==> config.mk <==
export PLATFORM = asap7
export DESIGN_NAME = spi_alu_flat
export DESIGN_NICKNAME = d
export VERILOG_FILES = /design/src/rtl/Isa.sv /design/src/rtl/Spi.sv /design/src/rtl/alu_core.sv /design/src/rtl/spi_alu.sv /design/src/flat_wrapper.sv
export SDC_FILE = /design/constraint.sdc
export NUM_CORES = 1
export LEC_CHECK = 0
export BUFFER_PORTS_ARGS = -buffer_cell BUFx3_ASAP7_75t_R
export CORE_AREA = 1 1 15.5 15.7
export CORNER = TC
export DETAILED_ROUTE_END_ITERATION = 12
export DIE_AREA = 0 0 16.5 16.7
export HOLD_SLACK_MARGIN = 12.0
export MAX_ROUTING_LAYER = M5
export SLEW_MARGIN = 20
export SYNTH_ARGS = -nofsm -noshare
export SYNTH_HDL_FRONTEND = slang
export SYNTH_SLANG_ARGS = --single-unit
==> constraint.sdc <==
# times in ps, capacitances in fF
create_clock -name i_clock -period 400 [get_ports i_clock]
set_input_delay 20 -clock i_clock [delete_from_list [all_inputs] [get_ports i_clock]]
set_output_delay 20 -clock i_clock [all_outputs]
set_load 5 [all_outputs]
==> src/rtl/Isa.sv <==
// Isa: shared register width, ALU opcodes and the packet layout sent over the ALU SPI link.
package Isa;
  localparam int REGISTER_SIZE = 8;
  typedef enum logic [2:0] {ADD, SUB, AND, OR, XOR, SLL, SRL, SLT} AluOperation;
  typedef struct packed {
    logic [REGISTER_SIZE-1:0] b;
    logic [REGISTER_SIZE-1:0] a;
    AluOperation              op;
  } AluPacket;
endpackage

==> src/rtl/Spi.sv <==
// Spi: processor-to-ALU serial link; sclk mirrors the system clock.
interface Spi;
  logic sclk;
  logic nss;
  logic mosi;
  logic miso;
  modport SlaveSpi (input sclk, nss, mosi, output miso);
  modport MasterSpi (output sclk, nss, mosi, input miso);
endinterface

==> src/rtl/alu_core.sv <==
// alu_core: purely combinational ALU, (op, a, b) -> result.
module alu_core import Isa::*; #(
  parameter int DATA_WIDTH = REGISTER_SIZE,
  parameter int OP_WIDTH   = $bits(AluOperation)
) (
  input  logic [OP_WIDTH-1:0]   i_op,
  input  logic [DATA_WIDTH-1:0] i_a,
  input  logic [DATA_WIDTH-1:0] i_b,
  output logic [DATA_WIDTH-1:0] o_result
);
  localparam int SW = $clog2(DATA_WIDTH);
  AluOperation   w_op;
  logic [SW-1:0] w_sh;
  logic          w_lt;
  assign w_op = AluOperation'(i_op);
  assign w_sh = i_b[SW-1:0];
  assign w_lt = $signed(i_a) < $signed(i_b);
  always_comb
    o_result = w_op == ADD ? i_a + i_b :
               w_op == SUB ? i_a - i_b :
               w_op == AND ? i_a & i_b :
               w_op == OR  ? i_a | i_b :
               w_op == XOR ? i_a ^ i_b :
               w_op == SLL ? i_a << w_sh :
               w_op == SRL ? i_a >> w_sh :
               {{(DATA_WIDTH-1){1'b0}}, w_lt};
endmodule

==> src/rtl/spi_alu.sv <==
// spi_alu: SPI slave that receives an ALU packet LSB-first, computes, and returns a start bit plus the result.
module spi_alu import Isa::*; #(
  parameter int DATA_WIDTH = REGISTER_SIZE,
  parameter int OP_WIDTH   = $bits(AluOperation)
) (
  input  logic i_clock,
  input  logic i_reset,
  Spi.SlaveSpi spi,
  output logic o_busy
);
  localparam int PACKET_BITS = 2 * DATA_WIDTH + OP_WIDTH;
  localparam int RXW = $clog2(PACKET_BITS);
  localparam int TXW = $clog2(DATA_WIDTH);
  localparam logic [RXW-1:0] RX_LAST = RXW'(PACKET_BITS - 1);
  localparam logic [TXW-1:0] TX_LAST = TXW'(DATA_WIDTH - 1);
  typedef enum logic [4:0] {
    IDLE      = 5'b00001,
    RECEIVING = 5'b00010,
    COMPUTE   = 5'b00100,
    START     = 5'b01000,
    TRANSMIT  = 5'b10000
  } state_t;
  state_t                 r_state, w_next;
  logic [RXW-1:0]         r_rx_cnt;
  logic [TXW-1:0]         r_tx_cnt;
  logic [PACKET_BITS-1:0] r_packet;
  logic [DATA_WIDTH-1:0]  r_result, w_result;
  logic                   w_unused_sclk;
  assign w_unused_sclk = spi.sclk;
  alu_core #(.DATA_WIDTH(DATA_WIDTH), .OP_WIDTH(OP_WIDTH)) u_core (
    .i_op     (r_packet[OP_WIDTH-1:0]),
    .i_a      (r_packet[OP_WIDTH+DATA_WIDTH-1:OP_WIDTH]),
    .i_b      (r_packet[PACKET_BITS-1:OP_WIDTH+DATA_WIDTH]),
    .o_result (w_result)
  );
  // nss high outside IDLE aborts; illegal one-hot codes fall back to IDLE
  always_comb
    w_next = r_state != IDLE && spi.nss ? IDLE :
             r_state == IDLE ? (!spi.nss && spi.mosi ? RECEIVING : IDLE) :
             r_state == RECEIVING ? (r_rx_cnt == RX_LAST ? COMPUTE : RECEIVING) :
             r_state == COMPUTE ? START :
             r_state == START ? TRANSMIT :
             r_state == TRANSMIT && r_tx_cnt != TX_LAST ? TRANSMIT : IDLE;
  always_ff @(posedge i_clock) begin
    if (i_reset) begin
      r_state  <= IDLE;
      r_rx_cnt <= '0;
      r_tx_cnt <= '0;
      r_packet <= '0;
      r_result <= '0;
    end else begin
      r_state  <= w_next;
      r_rx_cnt <= r_state == RECEIVING && w_next == RECEIVING ? r_rx_cnt + 1'b1 : '0;
      r_tx_cnt <= r_state == TRANSMIT && w_next == TRANSMIT ? r_tx_cnt + 1'b1 : '0;
      if (r_state == RECEIVING && !spi.nss) r_packet[r_rx_cnt] <= spi.mosi;
      if (r_state == COMPUTE && !spi.nss) r_result <= w_result;
    end
  end
  assign spi.miso = r_state == START || (r_state == TRANSMIT && r_result[r_tx_cnt]);
  assign o_busy   = r_state != IDLE;
endmodule

==> src/flat_wrapper.sv <==
// flat-port wrapper written by rule: the top's interface ports become plain ports
module spi_alu_flat import Isa::*;
#(
  parameter int DATA_WIDTH = REGISTER_SIZE,
  parameter int OP_WIDTH   = $bits(AluOperation)
)
  (i_clock, i_reset, o_busy, spi_sclk, spi_nss, spi_mosi, spi_miso);
  Spi spi_i ();
  input  logic i_clock;
  input  logic i_reset;
  output logic o_busy;
  input wire logic [$bits(spi_i.sclk)-1:0] spi_sclk;
  input wire logic [$bits(spi_i.nss)-1:0] spi_nss;
  input wire logic [$bits(spi_i.mosi)-1:0] spi_mosi;
  output wire logic [$bits(spi_i.miso)-1:0] spi_miso;
  assign spi_i.sclk = spi_sclk;
  assign spi_i.nss = spi_nss;
  assign spi_i.mosi = spi_mosi;
  assign spi_miso = spi_i.miso;
  spi_alu #(.DATA_WIDTH(DATA_WIDTH), .OP_WIDTH(OP_WIDTH)) u_core (.i_clock(i_clock), .i_reset(i_reset), .spi(spi_i), .o_busy(o_busy));
endmodule
==> asap7_excerpts/config.mk <==
# Excerpt of asap7/config.mk
# A value set with ?= is a default, which the design's own settings replace.
export DONT_USE_CELLS          = *x1p*_ASAP7* *xp*_ASAP7*
export DONT_USE_CELLS          += SDF* ICG*
export IO_PLACER_H             ?= M4
export IO_PLACER_V             ?= M5
export PLACE_DENSITY ?= 0.60
export MIN_ROUTING_LAYER       ?= M2
export MIN_CLK_ROUTING_LAYER   ?= M4
export MAX_ROUTING_LAYER       ?= M7
==> asap7_excerpts/tech.lef <==
# Excerpt of asap7/lef/asap7_tech_1x_201209.lef
LAYER M1
  TYPE ROUTING ;
  DIRECTION VERTICAL ;
  PITCH 0.036 ;
  WIDTH 0.018 ;
END M1
LAYER M2
  TYPE ROUTING ;
  DIRECTION HORIZONTAL ;
  WIDTH 0.018 ;
  PITCH 0.045 0.036 ;
END M2
LAYER M3
  TYPE ROUTING ;
  DIRECTION VERTICAL ;
  PITCH 0.036 ;
  WIDTH 0.018 ;
END M3
LAYER M4
  TYPE ROUTING ;
  DIRECTION HORIZONTAL ;
  PITCH 0.048 ;
  WIDTH 0.024 ;
END M4
LAYER M5
  TYPE ROUTING ;
  DIRECTION VERTICAL ;
  PITCH 0.048 ;
  WIDTH 0.024 ;
END M5
LAYER M6
  TYPE ROUTING ;
  DIRECTION HORIZONTAL ;
  PITCH 0.064 ;
  WIDTH 0.032 ;
END M6
LAYER M7
  TYPE ROUTING ;
  DIRECTION VERTICAL ;
  PITCH 0.064 ;
  WIDTH 0.032 ;
  TYPE ROUTING ;
  DIRECTION VERTICAL ;
END M7
# Excerpt of asap7/lef/asap7sc7p5t_28_R_1x_220121a.lef
SITE asap7sc7p5t
  CLASS CORE ;
  SIZE 0.054 BY 0.270 ;
END asap7sc7p5t
==> asap7_excerpts/setRC.tcl <==
# Excerpt of asap7/setRC.tcl
# Resistance in kohm and capacitance in fF, per um of wire. Final timing uses extracted values instead.
set_layer_rc -layer M2 -resistance 4.62311E-02 -capacitance 1.84542E-01
set_layer_rc -layer M3 -resistance 3.63251E-02 -capacitance 1.53955E-01
set_layer_rc -layer M4 -resistance 2.03083E-02 -capacitance 1.89434E-01
set_layer_rc -layer M5 -resistance 1.93005E-02 -capacitance 1.71593E-01
set_layer_rc -layer M6 -resistance 1.18619E-02 -capacitance 1.76146E-01
set_layer_rc -layer M7 -resistance 1.25311E-02 -capacitance 1.47030E-01
set_wire_rc -signal -resistance 3.23151E-02 -capacitance 1.73323E-01
set_wire_rc -clock -resistance 5.13971E-02 -capacitance 1.44549E-01
==> asap7_excerpts/cells.lib <==
/* An excerpt, not the whole library; the values are those that the flow read. Cells: for some kinds
   of gate, the type with the most instances after synthesis (run 1). Some cells of the worst setup
   path after synthesis (run 1) are included. Some of that path's arcs have their delay table, in
   full. Of an arc's conditions, only those that set its delay on the path are kept. Further tables
   are examples, with their first few index points only. All files have the units and conditions of
   the first. Other cells, attributes and tables are omitted. */
/* asap7/lib/NLDM/asap7sc7p5t_AO_RVT_TT_nldm_211120.lib.gz */
library (asap7sc7p5t_AO_RVT_TT_nldm_211120) {
  delay_model : table_lookup;
  capacitive_load_unit (1,ff);
  leakage_power_unit : "1pW";
  time_unit : "1ps";
  voltage_unit : "1V";
  nom_temperature : 25;
  nom_voltage : 0.7;
  operating_conditions (PVT_0P7V_25C) {
    process : 1;
    temperature : 25;
    voltage : 0.7;
  }
  cell (AO21x1_ASAP7_75t_R) {
    area : 0.08748;
    leakage_power () {
      value : 121.333;
    }
    pin (Y) {
      direction : output;
      function : "(A1 * A2) + (B)";
    }
    pin (A1) {
      direction : input;
      capacitance : 0.556025;
    }
    pin (A2) {
      direction : input;
      capacitance : 0.57002;
    }
    pin (B) {
      direction : input;
      capacitance : 0.570737;
    }
  }
}
/* asap7/lib/NLDM/asap7sc7p5t_INVBUF_RVT_TT_nldm_220122.lib.gz */
library (asap7sc7p5t_INVBUF_RVT_TT_nldm_211120) {
  lu_table_template (delay_template_7x7_x1) {
    variable_1 : input_net_transition;
    variable_2 : total_output_net_capacitance;
  }
  cell (BUFx2_ASAP7_75t_R) {
    area : 0.0729;
    pin (Y) {
      direction : output;
      function : "A";
      timing () {
        related_pin : "A";
        timing_sense : positive_unate;
        timing_type : combinational;
        cell_rise (delay_template_7x7_x1) {
          index_1 ("5, 10, 20, 40, 80, 160, 320");
          index_2 ("1.44, 2.88, 5.76, 11.52, 23.04, 46.08, 92.16");
          values ( \
            "17.1391, 20.4947, 26.5415, 38.1179, 60.9729, 106.576, 197.685", \
            "18.9382, 22.2233, 28.3809, 39.8884, 62.7182, 108.327, 199.436", \
            "22.2077, 25.515, 31.5351, 43.0399, 65.9169, 111.526, 202.637", \
            "27.6291, 31.04, 37.1229, 48.6769, 71.4952, 117.088, 208.215", \
            "34.9755, 38.488, 44.615, 56.2311, 79.1033, 124.755, 215.846", \
            "44.65, 48.4698, 54.6971, 66.3408, 89.2373, 135.164, 226.117", \
            "56.8816, 61.3067, 67.9985, 79.7046, 102.412, 148.057, 239.265" \
          );
        }
      }
    }
    pin (A) {
      direction : input;
      capacitance : 0.534279;
    }
  }
  cell (INVx1_ASAP7_75t_R) {
    area : 0.04374;
    leakage_power () {
      value : 51.1588;
    }
    pin (Y) {
      direction : output;
      function : "!A";
    }
    pin (A) {
      direction : input;
      capacitance : 0.619928;
    }
  }
}
/* asap7/lib/NLDM/asap7sc7p5t_SEQ_RVT_TT_nldm_220123.lib */
library (asap7sc7p5t_SEQ_RVT_TT_nldm_220123) {
  power_lut_template (passive_power_template_7x1) {
    variable_1 : input_transition_time;
  }
  cell (DFFHQNx1_ASAP7_75t_R) {
    area : 0.2916;
    leakage_power () {
      value : 229.737;
    }
    pin (QN) {
      direction : output;
      function : "IQN";
    }
    pin (CLK) {
      direction : input;
      capacitance : 0.474736;
      internal_power () {
        when : "(!D * !QN)";
        fall_power (passive_power_template_7x1) {
          index_1 ("5, 10, 20");
          values ( \
            "0.573837, 0.570405, 0.564506" \
          );
        }
      }
    }
    pin (D) {
      direction : input;
      capacitance : 0.558822;
    }
    ff (IQN,IQNN) {
      clocked_on : "CLK";
      next_state : "!D";
    }
  }
}
/* asap7/lib/NLDM/asap7sc7p5t_SIMPLE_RVT_TT_nldm_211120.lib.gz */
library (asap7sc7p5t_SIMPLE_RVT_TT_nldm_211120) {
  lu_table_template (delay_template_7x7_x1) {
    variable_1 : input_net_transition;
    variable_2 : total_output_net_capacitance;
  }
  cell (MAJx2_ASAP7_75t_R) {
    area : 0.13122;
    pin (Y) {
      direction : output;
      function : "(A * B) + (A * C) + (B * C)";
      timing () {
        related_pin : "C";
        timing_sense : positive_unate;
        timing_type : combinational;
        when : "(A * !B)";
        cell_rise (delay_template_7x7_x1) {
          index_1 ("5, 10, 20, 40, 80, 160, 320");
          index_2 ("1.44, 2.88, 5.76, 11.52, 23.04, 46.08, 92.16");
          values ( \
            "22.9437, 26.6765, 33.106, 44.9311, 67.9225, 113.582, 204.757", \
            "24.3646, 28.1007, 34.5283, 46.3576, 69.3448, 115.006, 206.182", \
            "26.8897, 30.6036, 37.0249, 48.8453, 71.8371, 117.537, 208.707", \
            "31.1481, 34.9184, 41.3826, 53.2347, 76.2243, 121.9, 213.066", \
            "37.4861, 41.3613, 47.9161, 59.87, 82.9479, 128.662, 219.829", \
            "46.2544, 50.3454, 57.1194, 69.1703, 92.2854, 138.115, 229.366", \
            "57.2679, 61.8176, 69.0016, 81.2932, 104.368, 150.214, 241.367" \
          );
        }
      }
    }
    pin (A) {
      direction : input;
      capacitance : 0.597618;
    }
    pin (B) {
      direction : input;
      capacitance : 1.12771;
    }
    pin (C) {
      direction : input;
      capacitance : 0.95901;
    }
  }
}
Word level (Yosys, flattened, before mapping)
Index checks and enable logic that the tools add are counted.
{"block": "op_classes", "muxes": 20, "eq_ne": 16, "n_reduce_logical": 14, "n_bitwise": 5, "addsub": 4, "n_shift": 2, "magnitude_cmp": 4}
{"op": "$mux W8", "count": 7}
{"op": "$mux W5", "count": 6}
{"op": "$bwmux W19", "count": 1}
{"op": "$eq A5 B5 Y1 const B", "count": 3}
{"op": "$eq A5 B2 Y1 const B", "count": 2}
{"op": "$eq A3 B3 Y1 const B", "count": 3}
{"op": "$logic_and A1 B1 Y1", "count": 9}
{"op": "$add A8 B8 Y8", "count": 1}
{"op": "$and A8 B8 Y8", "count": 1}
{"op": "$lt A8 B8 Y1", "count": 1}
{"op": "$or A8 B8 Y8", "count": 1}
{"op": "$shl A8 B3 Y8", "count": 1}
{"op": "$shr A8 B3 Y8", "count": 1}
{"op": "$sub A8 B8 Y8", "count": 1}
{"op": "$xor A8 B8 Y8", "count": 1}
{"op": "$eq A3 B2 Y1 const B", "count": 2}
{"op": "$lt A5 B6 Y1 const B", "count": 1}
{"op": "$add A5 B1 Y5 const B", "count": 1}
{"op": "$demux W1 S5", "count": 1}
{"op": "$eq A5 B1 Y1 const B", "count": 1}
{"op": "$eq A5 B3 Y1 const B", "count": 1}
{"op": "$eq A5 B4 Y1 const B", "count": 1}
{"op": "$ge A5 B1 Y1 const B", "count": 1}
{"op": "$ne A5 B1 Y1 const B", "count": 1}
{"op": "other kinds (13)", "count": 16}
{"block": "totals", "inputBits": 5, "register_bits": 40, "out_inout_bits": 2}

Logic depth before layout (Yosys ltp)
Gate-level depths: netlist (run 1).
{"block": "logic_depth", "depth_word": 12, "depth_mapped": 13}

Cells and area by module
Synthesis (run 1) repeated with hierarchy kept, for this count alone.
{"block": "unflattened", "cells_unflattened": 446, "hier_area_um2": 52.546}
{"mod": "spi_alu", "seq_area_each_um2": 11.664, "cells_per_inst": 238, "area_each_um2": 30.676, "instances": 1}
{"mod": "alu_core", "seq_area_each_um2": 0.000, "cells_per_inst": 208, "area_each_um2": 21.870, "instances": 1}

Worst setup path after synthesis (run 1)
Ideal clock, no wire load.
{"block": "synth_timing", "kind": "register to register", "start": "register u_core.r_packet[11]", "end": "register u_core.r_result[6]", "stages_incl_launch_ff": 14, "path_slack_ps": -21.7, "arrival_time_ps": 404.3, "setup_ps": 17.5, "n_path_buf": 2, "synth_period_minus_slack_ps": 421.7, "path_cell_list": "DFFHQNx1 > BUFx2 > BUFx2 > NOR2x1 > FAx1 > INVx1 > FAx1 > INVx1 > FAx1 > MAJx2 > MAJx2 > XOR2x2 > AO221x1 > OA21x2"}
{"block": "synth_via", "elab_chain_cells": 8, "elab_cells_between_ends": 11, "cone_classes": "2 x add/sub; 2 x shift; 7 x mux"}
{"item": "start, declared", "line_no": "spi_alu.sv:26", "source": "logic [PACKET_BITS-1:0] r_packet;"}
{"item": "start signal, assigned by index", "line_no": "spi_alu.sv:55", "source": "if (r_state == RECEIVING && !spi.nss) r_packet[r_rx_cnt] <= spi.mosi;"}
{"item": "$shr A8 B3 Y8", "line_no": "alu_core.sv:25", "source": "w_op == SRL ? i_a >> w_sh :"}
{"item": "$mux W8", "line_no": "alu_core.sv:25"}
{"item": "$mux W8", "line_no": "alu_core.sv:24", "source": "w_op == SLL ? i_a << w_sh :"}
{"item": "$mux W8", "line_no": "alu_core.sv:23", "source": "w_op == XOR ? i_a ^ i_b :"}
{"item": "$mux W8", "line_no": "alu_core.sv:22", "source": "w_op == OR ? i_a | i_b :"}
{"item": "$mux W8", "line_no": "alu_core.sv:21", "source": "w_op == AND ? i_a & i_b :"}
{"item": "$mux W8", "line_no": "alu_core.sv:20", "source": "w_op == SUB ? i_a - i_b :"}
{"item": "$mux W8 *", "line_no": "alu_core.sv:19", "source": "o_result = w_op == ADD ? i_a + i_b :"}
{"item": "end signal, assigned", "line_no": "spi_alu.sv:56", "source": "if (r_state == COMPUTE && !spi.nss) r_result <= w_result;"}
{"item": "end, declared", "line_no": "spi_alu.sv:27", "source": "logic [DATA_WIDTH-1:0] r_result, w_result;"}
Every way passes the cells marked *; elsewhere a longest branch is shown, timed or not.
A chain may end at the register's enable or synchronous reset.

Final worst setup path (run 1)
{"block": "layout_timing", "start": "register u_core.r_packet[11]", "end": "register u_core.r_result[7]"}
The elaborated chain is that of the path after synthesis.

Use of the excerpt's cells after synthesis (run 1)
{"cell_type": "INVx1", "count": 50, "total_area_um2": 2.187}
{"cell_type": "DFFHQNx1", "count": 40, "total_area_um2": 11.664}
{"cell_type": "AO21x1", "count": 38, "total_area_um2": 3.324}
{"cell_type": "BUFx2", "count": 32, "total_area_um2": 2.333}
{"cell_type": "MAJx2", "count": 15, "total_area_um2": 1.968}
{"cell_type": "other types (30)", "count": 279, "total_area_um2": 29.831}
{"cell_type": "all cells", "count": 454, "total_area_um2": 51.307}

Worst setup path after synthesis (run 1), arc by arc
Ideal clock, no wire load.
{"block": "synth_launch", "kind": "register to register", "launch_clock_arrival_ps": 0.0}
{"cell_type": "DFFHQNx1", "pins": "CLK to QN", "edges": "rise to rise", "input_transition_ps": 0.0, "fanout": 3, "load_fF": 2.83, "cell_delay_ps": 57.7, "out_arrival_ps": 57.7}
{"cell_type": "BUFx2", "pins": "A to Y", "edges": "rise to rise", "input_transition_ps": 36.8, "fanout": 10, "load_fF": 7.00, "cell_delay_ps": 38.7, "out_arrival_ps": 96.4}
{"cell_type": "BUFx2", "pins": "A to Y", "edges": "rise to rise", "input_transition_ps": 34.6, "fanout": 10, "load_fF": 6.66, "cell_delay_ps": 37.4, "out_arrival_ps": 133.9}
{"cell_type": "NOR2x1", "pins": "A to Y", "edges": "rise to fall", "input_transition_ps": 33.1, "fanout": 1, "load_fF": 1.49, "cell_delay_ps": 20.3, "out_arrival_ps": 154.1}
{"cell_type": "FAx1", "pins": "CI to CON", "edges": "fall to rise", "input_transition_ps": 20.9, "fanout": 1, "load_fF": 0.62, "cell_delay_ps": 22.6, "out_arrival_ps": 176.7}
{"cell_type": "INVx1", "pins": "A to Y", "edges": "rise to fall", "input_transition_ps": 34.5, "fanout": 1, "load_fF": 1.49, "cell_delay_ps": 16.8, "out_arrival_ps": 193.5}
{"cell_type": "FAx1", "pins": "CI to CON", "edges": "fall to rise", "input_transition_ps": 18.4, "fanout": 2, "load_fF": 1.58, "cell_delay_ps": 29.6, "out_arrival_ps": 223.1}
{"cell_type": "INVx1", "pins": "A to Y", "edges": "rise to fall", "input_transition_ps": 49.0, "fanout": 1, "load_fF": 1.49, "cell_delay_ps": 19.4, "out_arrival_ps": 242.6}
{"cell_type": "FAx1", "pins": "CI to CON", "edges": "fall to rise", "input_transition_ps": 21.5, "fanout": 2, "load_fF": 2.14, "cell_delay_ps": 35.0, "out_arrival_ps": 277.5}
{"cell_type": "MAJx2", "pins": "B to Y", "edges": "rise to rise", "input_transition_ps": 59.5, "fanout": 1, "load_fF": 0.96, "cell_delay_ps": 37.5, "out_arrival_ps": 315.1}
{"cell_type": "MAJx2", "pins": "C to Y", "edges": "rise to rise", "input_transition_ps": 11.7, "fanout": 1, "load_fF": 0.97, "cell_delay_ps": 23.6, "out_arrival_ps": 338.7}
{"cell_type": "XOR2x2", "pins": "B to Y", "edges": "rise to rise", "input_transition_ps": 11.3, "fanout": 1, "load_fF": 0.48, "cell_delay_ps": 21.9, "out_arrival_ps": 360.6}
{"cell_type": "AO221x1", "pins": "B2 to Y", "edges": "rise to rise", "input_transition_ps": 8.7, "fanout": 1, "load_fF": 0.58, "cell_delay_ps": 23.0, "out_arrival_ps": 383.6}
{"cell_type": "OA21x2", "pins": "A2 to Y", "edges": "rise to rise", "input_transition_ps": 12.9, "fanout": 1, "load_fF": 0.56, "cell_delay_ps": 20.6, "out_arrival_ps": 404.3}
{"block": "synth_path_end", "arrival_time_ps": 404.3, "required_ps": 382.5, "path_slack_ps": -21.7}

==> results of run 1 <==
[synthesized netlist by cell type (3+ instances only)]
| master | count |
|---|---|
| AOI21x1_ASAP7_75t_R | 6 |
| XNOR2x2_ASAP7_75t_R | 10 |
| OAI21x1_ASAP7_75t_R | 17 |
| OR3x1_ASAP7_75t_R | 34 |
| AOI211x1_ASAP7_75t_R | 4 |
| MAJx2_ASAP7_75t_R | 15 |
| OA211x2_ASAP7_75t_R | 28 |
| AND2x2_ASAP7_75t_R | 21 |
| AO22x1_ASAP7_75t_R | 6 |
| OA21x2_ASAP7_75t_R | 15 |
| NOR2x1_ASAP7_75t_R | 12 |
| AO21x1_ASAP7_75t_R | 38 |
| DFFHQNx1_ASAP7_75t_R | 40 |
| AND5x1_ASAP7_75t_R | 6 |
| AO221x1_ASAP7_75t_R | 8 |
| BUFx2_ASAP7_75t_R | 32 |
| INVx1_ASAP7_75t_R | 50 |
| XOR2x2_ASAP7_75t_R | 7 |
| AND3x1_ASAP7_75t_R | 36 |
| NAND2x1_ASAP7_75t_R | 34 |
| FAx1_ASAP7_75t_R | 5 |
| AO32x1_ASAP7_75t_R | 3 |
| OR2x2_ASAP7_75t_R | 5 |
| OR4x1_ASAP7_75t_R | 5 |
[layout make-up]
| type | count | area [sq um] | area share, % |
|---|---|---|---|
| Tap cell | 108 | 3.15 | 5.62 |
| Clock buffer | 8 | 1.14 | 2.03 |
| Multi-Input combinational cell | 323 | 34.2 | 61.1 |
| Inverter | 54 | 2.45 | 4.37 |
| Sequential cell | 40 | 11.7 | 20.8 |
| Timing Repair Buffer | 39 | 3.38 | 6.04 |
[timing repair]
action / in CTS / in global routing
endpoints found under the hold margin: 15 / 0
endpoints found under the setup margin: 0 / 3
setup buffers: 0 / 6
hold buffers: 6 / 0
[worst paths after layout]
path / startpoint / end / slack (ps)
worst max-delay path: u_core.r_packet[11] / u_core.r_result[7] / 15
worst min-delay path: i_reset / u_core.r_state[4] / 13
worst max register to register: u_core.r_packet[11] / u_core.r_result[7] / 15
worst min register to register: u_core.r_result[5] / u_core.r_result[5] / 68
[logic make-up after synthesis]
family	Yosys count	share of synthesized area [%]
simple gates	158	27.7
compound gates	128	27.9
buf+inv	91	10.5
flops	40	22.7
fa+ha+maj	20	5.83
xor+xnor	17	5.31
[sequential cells by signal (all words and copies together) (netlist names)]
signal           cells
u_core.r_tx_cnt      3
u_core.r_result      8
u_core.r_state       5
u_core.r_packet     19
u_core.r_rx_cnt      5
[power groups by stage]
| stage | Combinational, W | Clock, W | Sequential (W) |
|---|---|---|---|
| 5_1_grt | 0.0000101 | 0.0000986 | 0.000119 |
| 6_report | 0.00000969 | 0.0000943 | 0.000119 |
| 3_3_place_gp | 0.00000873 | 0 | 0.000124 |
| 3_5_place_dp | 0.00000881 | 0 | 0.000124 |
| 4_1_cts | 0.00000969 | 0.0000951 | 0.000119 |
| 2_1_floorplan | 0.00000763 | 0 | 0.000124 |
[critical path, stage by stage (launching register included)]
cell and delay (ps):
DFFHQNx1_ASAP7_75t_R 64, INVx3_ASAP7_75t_R 10, OA211x2_ASAP7_75t_R 40, OA211x2_ASAP7_75t_R 33, OR4x1_ASAP7_75t_R 43, NOR2x1_ASAP7_75t_R 15, MAJx2_ASAP7_75t_R 25, MAJx2_ASAP7_75t_R 27
FAx1_ASAP7_75t_R 41, INVx1_ASAP7_75t_R 14, AO221x1_ASAP7_75t_R 31, AOI211x1_ASAP7_75t_R 13, AOI21x1_ASAP7_75t_R 14
[metrics by stage]
stage	setup TNS [ps]	area (sq um)	total power, W
6_report	0	56.0	0.000223
5_1_grt	0	56.0	0.000227
4_1_cts	0	55.5	0.000223
3_5_place_dp	0	53.9	0.000133
3_3_place_gp	0	53.9	0.000132
2_1_floorplan	-0.398	51.5	0.000131
[per-layer routing]
metal | GRT usage, % | vias to the layer above | part of all wire (%)
M6 | - | 0 | 0
M3 | 10.1 | 169 | 52
M2 | 11.1 | 2221 | 41
M1 | - | 1597 | -
M4 | 1.16 | 11 | 6.2
M5 | 0.425 | 0 | 0.56
M7 | - | - | 0
==> impl.org, run 1 <==
** Synth
- Summed over all instances, the cell type with the most area after synthesis is DFFHQNx1_ASAP7_75t_R.
- In this run, synthesis produced a sequential element count of 40.
- Sequential elements use 22.7% of the synthesized area.
- Among all flip-flop cells after synthesis, the most frequent one is DFFHQNx1_ASAP7_75t_R.
- Ranked by total cell area, the synthesized netlist is headed by DFFHQNx1_ASAP7_75t_R (23%), AO21x1_ASAP7_75t_R (6.5%), OA211x2_ASAP7_75t_R (6.4%).
- Synth cell types :: 35
- Number of standard cells after synthesis :: 454
- Share of the synthesized area in the top cell type :: 22.7%
- Number of warnings printed during yosys synthesis :: 1
- FFs w/ async S/R, synth :: 0%
- A synthesized cell averages 0.113 sq um.
- The number of nets handed over by synthesis was 464.
- Synthesized cell area :: 51.3 sq um

** Placed design
- Post-placement worst setup slack :: 9.64 ps
- Input and output buffers added on the ports amount to 5.
- The congestion estimate from routability-driven global placement came to 0.592.
- In this run, placement finished with an instance count of 552.
- Detail Placement HPWL :: 839 microns

** STA
- Period utilisation layout :: 96.2%
- Final critical-path setup slack :: 15.0 ps
- Final period demand of the worst path :: 385 ps
- Worst hold margin :: 12.9 ps
- On the final layout, the worst clock skew is 4.28 ps.
- For this run, the top clock speed supported by timing is 2600 MHz.
- Setup repair after global routing left no endpoint under its margin.
- Final number of hold-violating endpoints :: 0
- The total count of max-transition violations in the final report came to 0.
- At the pin with the least slew margin, the transition time is 174 ps.
- Setup Viol. Count Final :: 0
- Worst slew margin relative to its limit :: 45.6%

** Floorplanning
- The die is 16.7 microns tall.
- Starting density of the core :: 24.3%
- The die covers 276 sq um.
- Core footprint :: 211 sq um
- The initialized floorplan defines 54 standard-cell rows.
- DIE WIDTH :: 16.5 microns
- During I/O placement, the number of pins put on the boundary was 7.

** Global routing
- Remaining Overflow, GRT :: 0
- Entering global routing, the biggest net connects 31 pins.
- First-pass GRT wire length :: 1730 microns
- Across every metal layer, demand over resource in global routing totals 6.17%.
- Number of global-route vias before repair :: 3581

** Power and ir drop
- Clock share of power :: 42.4%
- Comb power frac :: 4.4%
- Switching power total :: 0.0000465 W
- Switching share of total power :: 20.9%
- Power Density :: 3970 mW/mm^2
- The internal power of the cells totals 0.000176 W.
- Leakage power :: 61.4 nW
- IR Drop Worst-Case VDD :: 1.35 mV
- The share of total power dissipated in sequential elements is 53.3%.

** Route
- DRC violation count after routing :: 0
- After detailed routing, the M4 layer carries 66 microns of wire.
- After detailed routing, the average wire length per cell comes to 1.86 microns.
- Detailed routing inserted a total of 3998 vias.
- Post-DR vias/cell :: 6.99
- Total iterations of the first detailed-routing run :: 4
- For this block, the routed nets add up to 1060 microns of wire.
- After detailed routing, the wire length on M2 is 440 microns.
- Antenna Nets Post-Route :: 0
- The detailed router finished its first iteration with 132 violations.
- Summed over all nets, wire length on M3 after detailed routing comes to 551 microns.

** Clock network
- TritonCTS built the clock tree.
- Clock H-tree levels :: 2
- Clock Path Buffers :: 2
- CTS root buf :: BUFx4_ASAP7_75t_R
- Register clock-pin slew on the reported worst setup and hold paths :: 25 ps
- The clock net in this run drives a total of 40 sinks.
- Buffers inserted during clock tree synthesis total 5.
- # resized after CTS :: 0
- Clock latency on the worst-skew pair :: 57 ps

** Hold path
- The worst hold path belongs to the class in2reg.
- Counting instances, the worst hold path has a depth of 4.

** Final layout
- The layout has 927 filler cells.
- Non-filler cells, final :: 572
- Relative to the synthesized area, the layout overhead comes to 9.21%.
- For this run, the post-layout net count is 473.
- Ratio of cells with drive above 1 in the final layout :: 33.2%
- In the layout the commonest cells are INVx1_ASAP7_75t_R (50), DFFHQNx1_ASAP7_75t_R (40), AO21x1_ASAP7_75t_R (38), AND3x1_ASAP7_75t_R (36).
- Leaving out fill and tap cells, the most frequent cell in the layout is INVx1_ASAP7_75t_R.
- The repair_antennas step left the layout with diodes totalling 0.
- Post-Route Utilization :: 26.6%

** Setup path
- Along the worst path, the maximum fanout reaches 3.
- STA classifies the critical path startpoint as a flip-flop.
- Arrival time at the worst endpoint :: 430 ps
- Kind of capture point of the worst setup path :: flip-flop
- At the worst endpoint, the required time is 445 ps.
- FF-to-FF path depth :: 12
- WS Path Type :: reg2reg

** Run
- The tool flagged a number of max-cap violations equal to 0.

** Outcome
- The flow ran to the end, and the final reports show no timing, DRC or antenna violations.
Note: power is estimated with default switching activity, not from simulation.
==> run 2, diff against run 1 <==
--- a/config.mk
+++ b/config.mk
@@ -5,13 +5,15 @@
 export SDC_FILE = /design/constraint.sdc
 export NUM_CORES = 1
 export LEC_CHECK = 0
-export BUFFER_PORTS_ARGS = -buffer_cell BUFx3_ASAP7_75t_R
-export CORE_AREA = 1 1 15.5 15.7
+export CORE_AREA = 1 1 10.6 10.8
 export CORNER = TC
 export DETAILED_ROUTE_END_ITERATION = 12
-export DIE_AREA = 0 0 16.5 16.7
+export DIE_AREA = 0 0 11.6 11.8
+export DONT_BUFFER_PORTS = 1
 export HOLD_SLACK_MARGIN = 12.0
 export MAX_ROUTING_LAYER = M5
+export PLACE_DENSITY = 0.77
+export SETUP_SLACK_MARGIN = 20.0
 export SLEW_MARGIN = 20
 export SYNTH_ARGS = -nofsm -noshare
 export SYNTH_HDL_FRONTEND = slang
==> impl.org, run 2 (synthesis gave the netlist of run 1 again) <==
** Setup path
- Broken down by cell family, the worst path's largest delay share belongs to compound AO/OA/AOI/OAI gates.
- Worst setup SP type :: flip-flop
- Arrival time at the worst endpoint :: 433 ps (+3 ps)
- Crit path buffers/inverters :: 3 (+1)
- Worst-path cell with the longest stage delay :: DFFHQNx1_ASAP7_75t_R
- The longest individual stage delay on the worst path was 61 ps (-3 ps).
- The worst setup path is captured at a flip-flop.
- CP cell instances :: BUFx3, INVx3, OA211x2, OA211x2, OR4x1, NOR2x1, MAJx2, MAJx2, FAx1, INVx1, AO221x1, AOI211x1, AOI21x1
- The worst-path maximum fanout is 3 (unchanged).
- Critical path required time :: 440 ps (-5 ps)
- WS Path Type :: reg2reg

** Power and ir drop
- The total chip power is 0.000193 W (-13%).
- The net switching fraction of the power is 23.6% (+2.7 points).
- The portion of total power attributed to sequential cells was 61.3% (+8.0 points).
- The share of power burned in the clock network is 34.1% (-8.3 points).
- The power per cell area was 3550 mW/mm^2 (-11%).
- The net load switching power was 0.0000455 W (-2.2%).
- Internal power consumption :: 0.000147 W (-16%)
- The maximum VDD drop is 1.64 mV (+22%).
- The part of the total power dissipated in combinational logic came to 4.5% (about the same).
- The leakage power summed over all cells is 60.3 nW (-1.9%).

** STA
- The clock period minus final worst setup slack was 393 ps (+7.93 ps).
- The measured slew at the worst slew-check pin came to 171 ps (-2.99 ps).
- The worst clock skew was 6.39 ps (+2.12 ps).
- Achievable Freq :: 2550 MHz (-2.0%)
- The total count of max-transition violations in the final report was 0 (unchanged).
- The count of endpoints failing setup in the final report is 0 (unchanged).
- The count of final hold-check violations came to 0 (unchanged).
- Setup repair after global routing could not meet its margin everywhere.
- The worst slew margin relative to its limit was 46.5% (+0.93 points).
- The final cycle utilization of the critical path came to 98.2% (+2.0 points).
- The worst hold slack is 16.3 ps (+3.42 ps).

** Final layout
- The number of flip-flops under the largest register name was 19 (unchanged).
- Ratio of cells with drive above 1 in the final layout :: 32.8% (-0.36 points)
- Area growth from synthesis to layout :: 5.85%
- Leading registers by flop count :: u_core.r_packet (19), u_core.r_result (8)
- The number of nets in the finished design was 469 (-0.85%).
- Design area :: 54.3 sq um (-3.1%)
- Leaving out fill and tap cells, the most frequent cell in the layout is INVx1_ASAP7_75t_R.
- The post-route non-filler standard cell count was 532 (-7.0%).
- Register with the highest flop count :: u_core.r_packet
- Commonest cells after routing, fill and taps aside :: INVx1_ASAP7_75t_R (50), DFFHQNx1_ASAP7_75t_R (40), AO21x1_ASAP7_75t_R (38), AND3x1_ASAP7_75t_R (36)
- N_diodes :: 0 (unchanged)

** Placed design
- The post-detailed-placement cell area is 52.2 sq um (-3.1%).
- Final weighted congestion in routability-driven placement :: 0.704 (+19%)
- Detail Placement HPWL :: 768 microns (-8.4%)
- The number of cells after detailed placement was 508 (-8.0%).
- Port bufs :: 0 (-5)

** Clock network
- CTS root buf :: BUFx2_ASAP7_75t_R
- The clock buffer count from CTS was 5 (unchanged).
- Clock latency on the worst-skew pair :: 55 ps (-2 ps)
- The number of H-tree branching levels is 2 (unchanged).
- Register clock-pin slew on the reported worst setup and hold paths :: 38 ps (+13 ps)
- Clock Path Buffers :: 2 (unchanged)
- The count of clock tree sinks came to 40 (unchanged).
- TritonCTS built the clock tree.

** Floorplanning
- Die Height :: 11.8 microns (-29%)
- The I/O pin total came to 7 (unchanged).
- Core Rows :: 36 (-33%)
- The core region area was 92.9 sq um (-56%).
- Starting density of the core :: 55.2% (+31 points)
- The die extent in x is 11.6 microns (-30%).
- Die Area :: 137 sq um (-50%)

** Global routing
- Largest net degree at the start of global routing :: 31 (unchanged)
- Global router's overall resource usage :: 11.8% (+5.7 points)
- The via count of the first global-routing pass was 3546 (-0.98%).
- The first-pass GRT wire length came to 1650 microns (-4.5%).
- Remaining Overflow, GRT :: 0 (unchanged)

** Route
- Total iterations of the first detailed-routing run :: 4 (unchanged)
- Count of vias placed by the detailed router :: 3988 (-0.25%)
- The final routed DRC violation total came to 0 (unchanged).
- Wire length per cell :: 1.88 microns (+1.3%)
- 1st-iter DRT viols :: 102 (-23%)
- The post-detailed-routing wire length came to 1000 microns (-5.8%).
- Antenna Nets Post-Route :: 0 (unchanged)
- Post-DR vias/cell :: 7.50 (+7.2%)

** Run
- The number of violations of the max-capacitance limit is 0 (unchanged).

** Hold path
- Type of the most critical hold path :: in2reg

** Outcome
- Outcome :: finished, final reports clean
[run 2: layer usage]
| layer | GRT usage [%] | routed length, microns | part of all wire (%) | vias up |
|---|---|---|---|---|
| M1 | - | - | - | 1589 |
| M3 | 19.2 | 515 | 51 | 262 |
| M7 | - | 0 | 0 | - |
| M4 | 2.30 | 103 | 10 | 35 |
| M5 | 1.96 | 25 | 2.5 | 0 |
| M2 | 20.5 | 358 | 36 | 2102 |
| M6 | - | 0 | 0 | 0 |
[run 2: final timing paths]
kind / start / to / slack (ps) / cells past startpoint
worst max-delay path: u_core.r_packet[11] / u_core.r_result[7] / 7 / 13
worst min-delay path: i_reset / u_core.r_state[4] / 16 / 4
worst max register to register: u_core.r_packet[11] / u_core.r_result[7] / 7 / 13
worst min register to register: u_core.r_result[4] / u_core.r_result[4] / 68 / 2
[run 2: final cells by class]
| class | count | area, sq um |
|---|---|---|
| Clock buffer | 7 | 0.642 |
| Tap cell | 72 | 2.10 |
| Inverter | 54 | 2.45 |
| Sequential cell | 40 | 11.7 |
| Multi-Input combinational cell | 323 | 34.3 |
| Clock inverter | 1 | 0.0729 |
| Fill cell | 492 | 38.6 |
| Timing Repair Buffer | 35 | 3.08 |
[run 2: repair_timing]
item                                    4_1_cts  5_1_grt
pin swaps                                     4        8
hold endpoints to repair                     36        0
gates resized for setup                       1        0
endpoints found under the setup margin        4        5
setup buffers                                 4        1
hold buffers                                 10        0
gates cloned                                  1        0
[run 2: through the flow]
step	setup WS (ps)	utilization, %	TNS [ps]
global placement	4.25	56.2	0
global route	-4.46	58.5	-4.46
detailed placement	0.411	56.2	0
floorplan	5.96	-	0
finish	7.07	58.5	0
CTS	8.41	58.4	0
[run 2: tightest hold or removal path: stages]
cell	delay, ps
BUFx2_ASAP7_75t_R	13
BUFx2_ASAP7_75t_R	26
AOI211x1_ASAP7_75t_R	12
BUFx2_ASAP7_75t_R	19
[run 2: power groups by stage]
stage / sequential (W) / combinational, W / clock, W
2_1_floorplan: 0.000124 / 0.00000763 / 0
3_3_place_gp: 0.000124 / 0.00000599 / 0
3_5_place_dp: 0.000124 / 0.00000608 / 0
4_1_cts: 0.000118 / 0.00000871 / 0.0000658
5_1_grt: 0.000118 / 0.00000922 / 0.0000694
6_report: 0.000118 / 0.00000873 / 0.0000658
==> run 3, diff against run 2 <==
--- a/config.mk
+++ b/config.mk
@@ -5,14 +5,14 @@
 export SDC_FILE = /design/constraint.sdc
 export NUM_CORES = 1
 export LEC_CHECK = 0
-export CORE_AREA = 1 1 10.6 10.8
+export CORE_AREA = 1 1 10.1 11.2
 export CORNER = TC
 export DETAILED_ROUTE_END_ITERATION = 12
-export DIE_AREA = 0 0 11.6 11.8
+export DIE_AREA = 0 0 11.1 12.2
 export DONT_BUFFER_PORTS = 1
 export HOLD_SLACK_MARGIN = 12.0
 export MAX_ROUTING_LAYER = M5
-export PLACE_DENSITY = 0.77
+export PLACE_DENSITY = 0.78
 export SETUP_SLACK_MARGIN = 20.0
 export SLEW_MARGIN = 20
 export SYNTH_ARGS = -nofsm -noshare
==> impl.org, run 3 (synthesis gave the netlist of run 1 again) <==
** Setup path
- Terminus of the critical flop-to-flop path :: u_core.r_result[7]
- STA classifies the critical path startpoint as a flip-flop.
- The worst register-to-register path begins at u_core.r_packet[11].
- The register-to-register path setup slack is 6 ps (about the same).
- WS Path Type :: reg2reg
- Kind of capture point of the worst setup path :: flip-flop
- Maximum fanout along the worst path :: 3 (unchanged)
- The arrival time at the worst endpoint was 435 ps (+2 ps).
- FF-to-FF path depth :: 13 (unchanged)
- Critical path required time :: 442 ps (+2 ps)

** Route
- The number of design-rule violations left by the first detailed-router iteration is 168 (+65%).
- The final routed DRC violation total is 0 (unchanged).
- The count of TritonRoute iterations in the first routing pass came to 4 (unchanged).
- The routed length on M2 was 369 microns (+3.1%).
- DR WL M3 :: 539 microns (+4.7%)
- The per-cell via count in the routed design came to 7.49 (about the same).
- Count of vias placed by the detailed router :: 4030 (+1.1%)
- Antenna Nets Post-Route :: 0 (unchanged)
- The M4 layer wire length in the routed design came to 83 microns (-19%).
- Sum of routed wire length over all layers :: 1020 microns (+1.4%)
- Wire length per cell :: 1.89 microns (+0.27%)

** Floorplanning
- The die extent in x is 11.1 microns (-4.3%).
- The I/O pin total came to 7 (unchanged).
- Starting density of the core :: 56.6% (+1.4 points)
- Die Area :: 135 sq um (-1.1%)
- Core Rows :: 37 (+2.8%)
- Core footprint :: 90.6 sq um (-2.4%)
- Die Height :: 12.2 microns (+3.4%)

** Placed design
- Number of placed instances with taps included :: 511 (+0.59%)
- The global placement routability congestion was 0.708 (+0.54%).
- Detail Placement HPWL :: 769 microns (about the same)
- Port bufs :: 0 (unchanged)

** Global routing
- Global router's overall resource usage :: 12.1% (+0.30 points)
- The via count of the first global-routing pass came to 3571 (+0.71%).
- Largest net degree at the start of global routing :: 31 (unchanged)
- Remaining Overflow, GRT :: 0 (unchanged)
- First-pass GRT wire length :: 1680 microns (+2.1%)

** Final layout
- Ratio of cells with drive above 1 in the final layout :: 33.4% (+0.58 points)
- Non-filler cells, final :: 538 (+1.1%)
- Largest register FFs :: 19 (unchanged)
- Compared with the post-synthesis result, the final layout area differs by 7.36%.
- Leading registers by flop count :: u_core.r_packet (19), u_core.r_result (8)
- Counting flops per register, the top entry is u_core.r_packet.
- Fill cell total of the finished layout :: 475 (-3.5%)
- Commonest cells after routing, fill and taps aside :: INVx1_ASAP7_75t_R (50), DFFHQNx1_ASAP7_75t_R (40), AO21x1_ASAP7_75t_R (38), AND3x1_ASAP7_75t_R (36)
- The utilization after layout is 60.8% (+2.3 points).
- N_diodes :: 0 (unchanged)
- # nets final :: 473 (+0.85%)
- Leading cell type in the layout, fill and taps excluded :: INVx1_ASAP7_75t_R

** STA
- Period utilisation layout :: 98.4% (+0.15 points)
- Final number of hold-violating endpoints :: 0 (unchanged)
- Setup repair after global routing could not meet its margin everywhere.
- Number of max-slew violations in the final report :: 0 (unchanged)
- The worst slew margin relative to its limit came to 46.0% (-0.57 points).
- Worst hold margin :: 14.6 ps (-1.65 ps)
- Max Clock Skew :: 6.34 ps (-0.0526 ps)
- The clock period minus final worst setup slack was 394 ps (+0.582 ps).
- The total negative slack was 0 ps (unchanged).
- Setup Viol. Count Final :: 0 (unchanged)
- Achievable Freq :: 2540 MHz (-0.15%)
- Transition time at the pin with the least slew margin :: 173 ps (+1.84 ps)

** Clock network
- Clock tree synthesis selected as its root buffer the cell BUFx2_ASAP7_75t_R.
- The clock buffer count from CTS was 5 (unchanged).
- Number of clock sinks :: 40 (unchanged)
- The maximum count of clock buffers along a single path was 2 (unchanged).
- Clock H-tree levels :: 2 (unchanged)
- Clock tree from TritonCTS :: done
- The latest clock arrival within the worst-skew pair is 56 ps (about the same).
- Register clock-pin slew on the reported worst setup and hold paths :: 40 ps (+2 ps)

** Power and ir drop
- The maximum VDD drop came to 2.02 mV (+23%).
- Power Density :: 3940 mW/mm^2 (+11%)
- The total chip power was 0.000217 W (+13%).
- Leakage power :: 61.8 nW (+2.4%)

** Hold path
- The number of cells traversed by the worst hold path is 4 (unchanged).
- The worst hold path terminates at u_core.r_state[1].
- Type of the most critical hold path :: in2reg
- Worst Hold Launch :: spi_nss

** Run
- The number of violations of the max-capacitance limit was 0 (unchanged).

** Outcome
- The run finished with clean final reports.
## run 3: cell count changes in the layout (fill, tap and decap cells not counted)
cell	previous run	this run
BUFx24_ASAP7_75t_R	0	1
BUFx3_ASAP7_75t_R	23	27
BUFx2_ASAP7_75t_R	17	16
## run 3: layout make-up
class / instances / area (sq um) / area share [%]
clock buffer: 7 / 1.01 / 1.83
clock inverter: 1 / 0.0729 / 0.132
inverter: 54 / 2.45 / 4.45
multi-input combinational: 323 / 34.3 / 62.3
sequential: 40 / 11.7 / 21.2
tap: 74 / 2.16 / 3.92
timing repair buffer: 39 / 3.43 / 6.22
## run 3: where the power goes
part,internal [W],switching [W]
clock,0.0000489,0.0000413
combinational,0.00000307,0.00000568
sequential,0.000118,0.000000639
## run 3: layer usage
metal | GRT usage, % | part of all wire [%]
M2 | 21.0 | 36
M3 | 20.4 | 53
M4 | 1.64 | 8.2
M5 | 1.75 | 2.3
M6 | - | 0
M7 | - | 0
## run 3: critical path, stage by stage, from the launching register on
cell	delay (ps)
DFFHQNx1_ASAP7_75t_R	62
BUFx3_ASAP7_75t_R	23
INVx3_ASAP7_75t_R	6
OA211x2_ASAP7_75t_R	37
OA211x2_ASAP7_75t_R	33
OR4x1_ASAP7_75t_R	43
NOR2x1_ASAP7_75t_R	15
MAJx2_ASAP7_75t_R	25
MAJx2_ASAP7_75t_R	26
FAx1_ASAP7_75t_R	39
INVx1_ASAP7_75t_R	14
AO221x1_ASAP7_75t_R	30
AOI211x1_ASAP7_75t_R	13
AOI21x1_ASAP7_75t_R	14
## run 3: worst max-delay path by stage
stage | start | end | slack, ps | depth (start not counted)
6_report | u_core.r_packet[11] | u_core.r_result[7] | 6 | 13
5_1_grt | u_core.r_packet[11] | u_core.r_result[7] | -5 | 13
4_1_cts | u_core.r_packet[11] | u_core.r_result[7] | 11 | 13
3_5_place_dp | u_core.r_packet[11] | u_core.r_result[6] | 2 | 12
3_3_place_gp | u_core.r_packet[11] | u_core.r_result[6] | 4 | 12
2_1_floorplan | u_core.r_packet[11] | u_core.r_result[7] | 6 | 12
## run 3: repair_timing
action,in CTS,in global routing
pin swaps,4,7
endpoints found under the setup margin,4,5
setup buffers,4,4
gates cloned,1,0
gates resized for setup,1,0
hold buffers,10,0
hold endpoints to repair,36,0
## run 3: through the flow
stage	setup slack (ps)	area, sq um
2_1_floorplan	5.96	51.6
3_3_place_gp	4.02	52.4
3_5_place_dp	1.69	52.4
4_1_cts	10.9	54.7
5_1_grt	-5.24	55.1
6_report	6.49	55.1
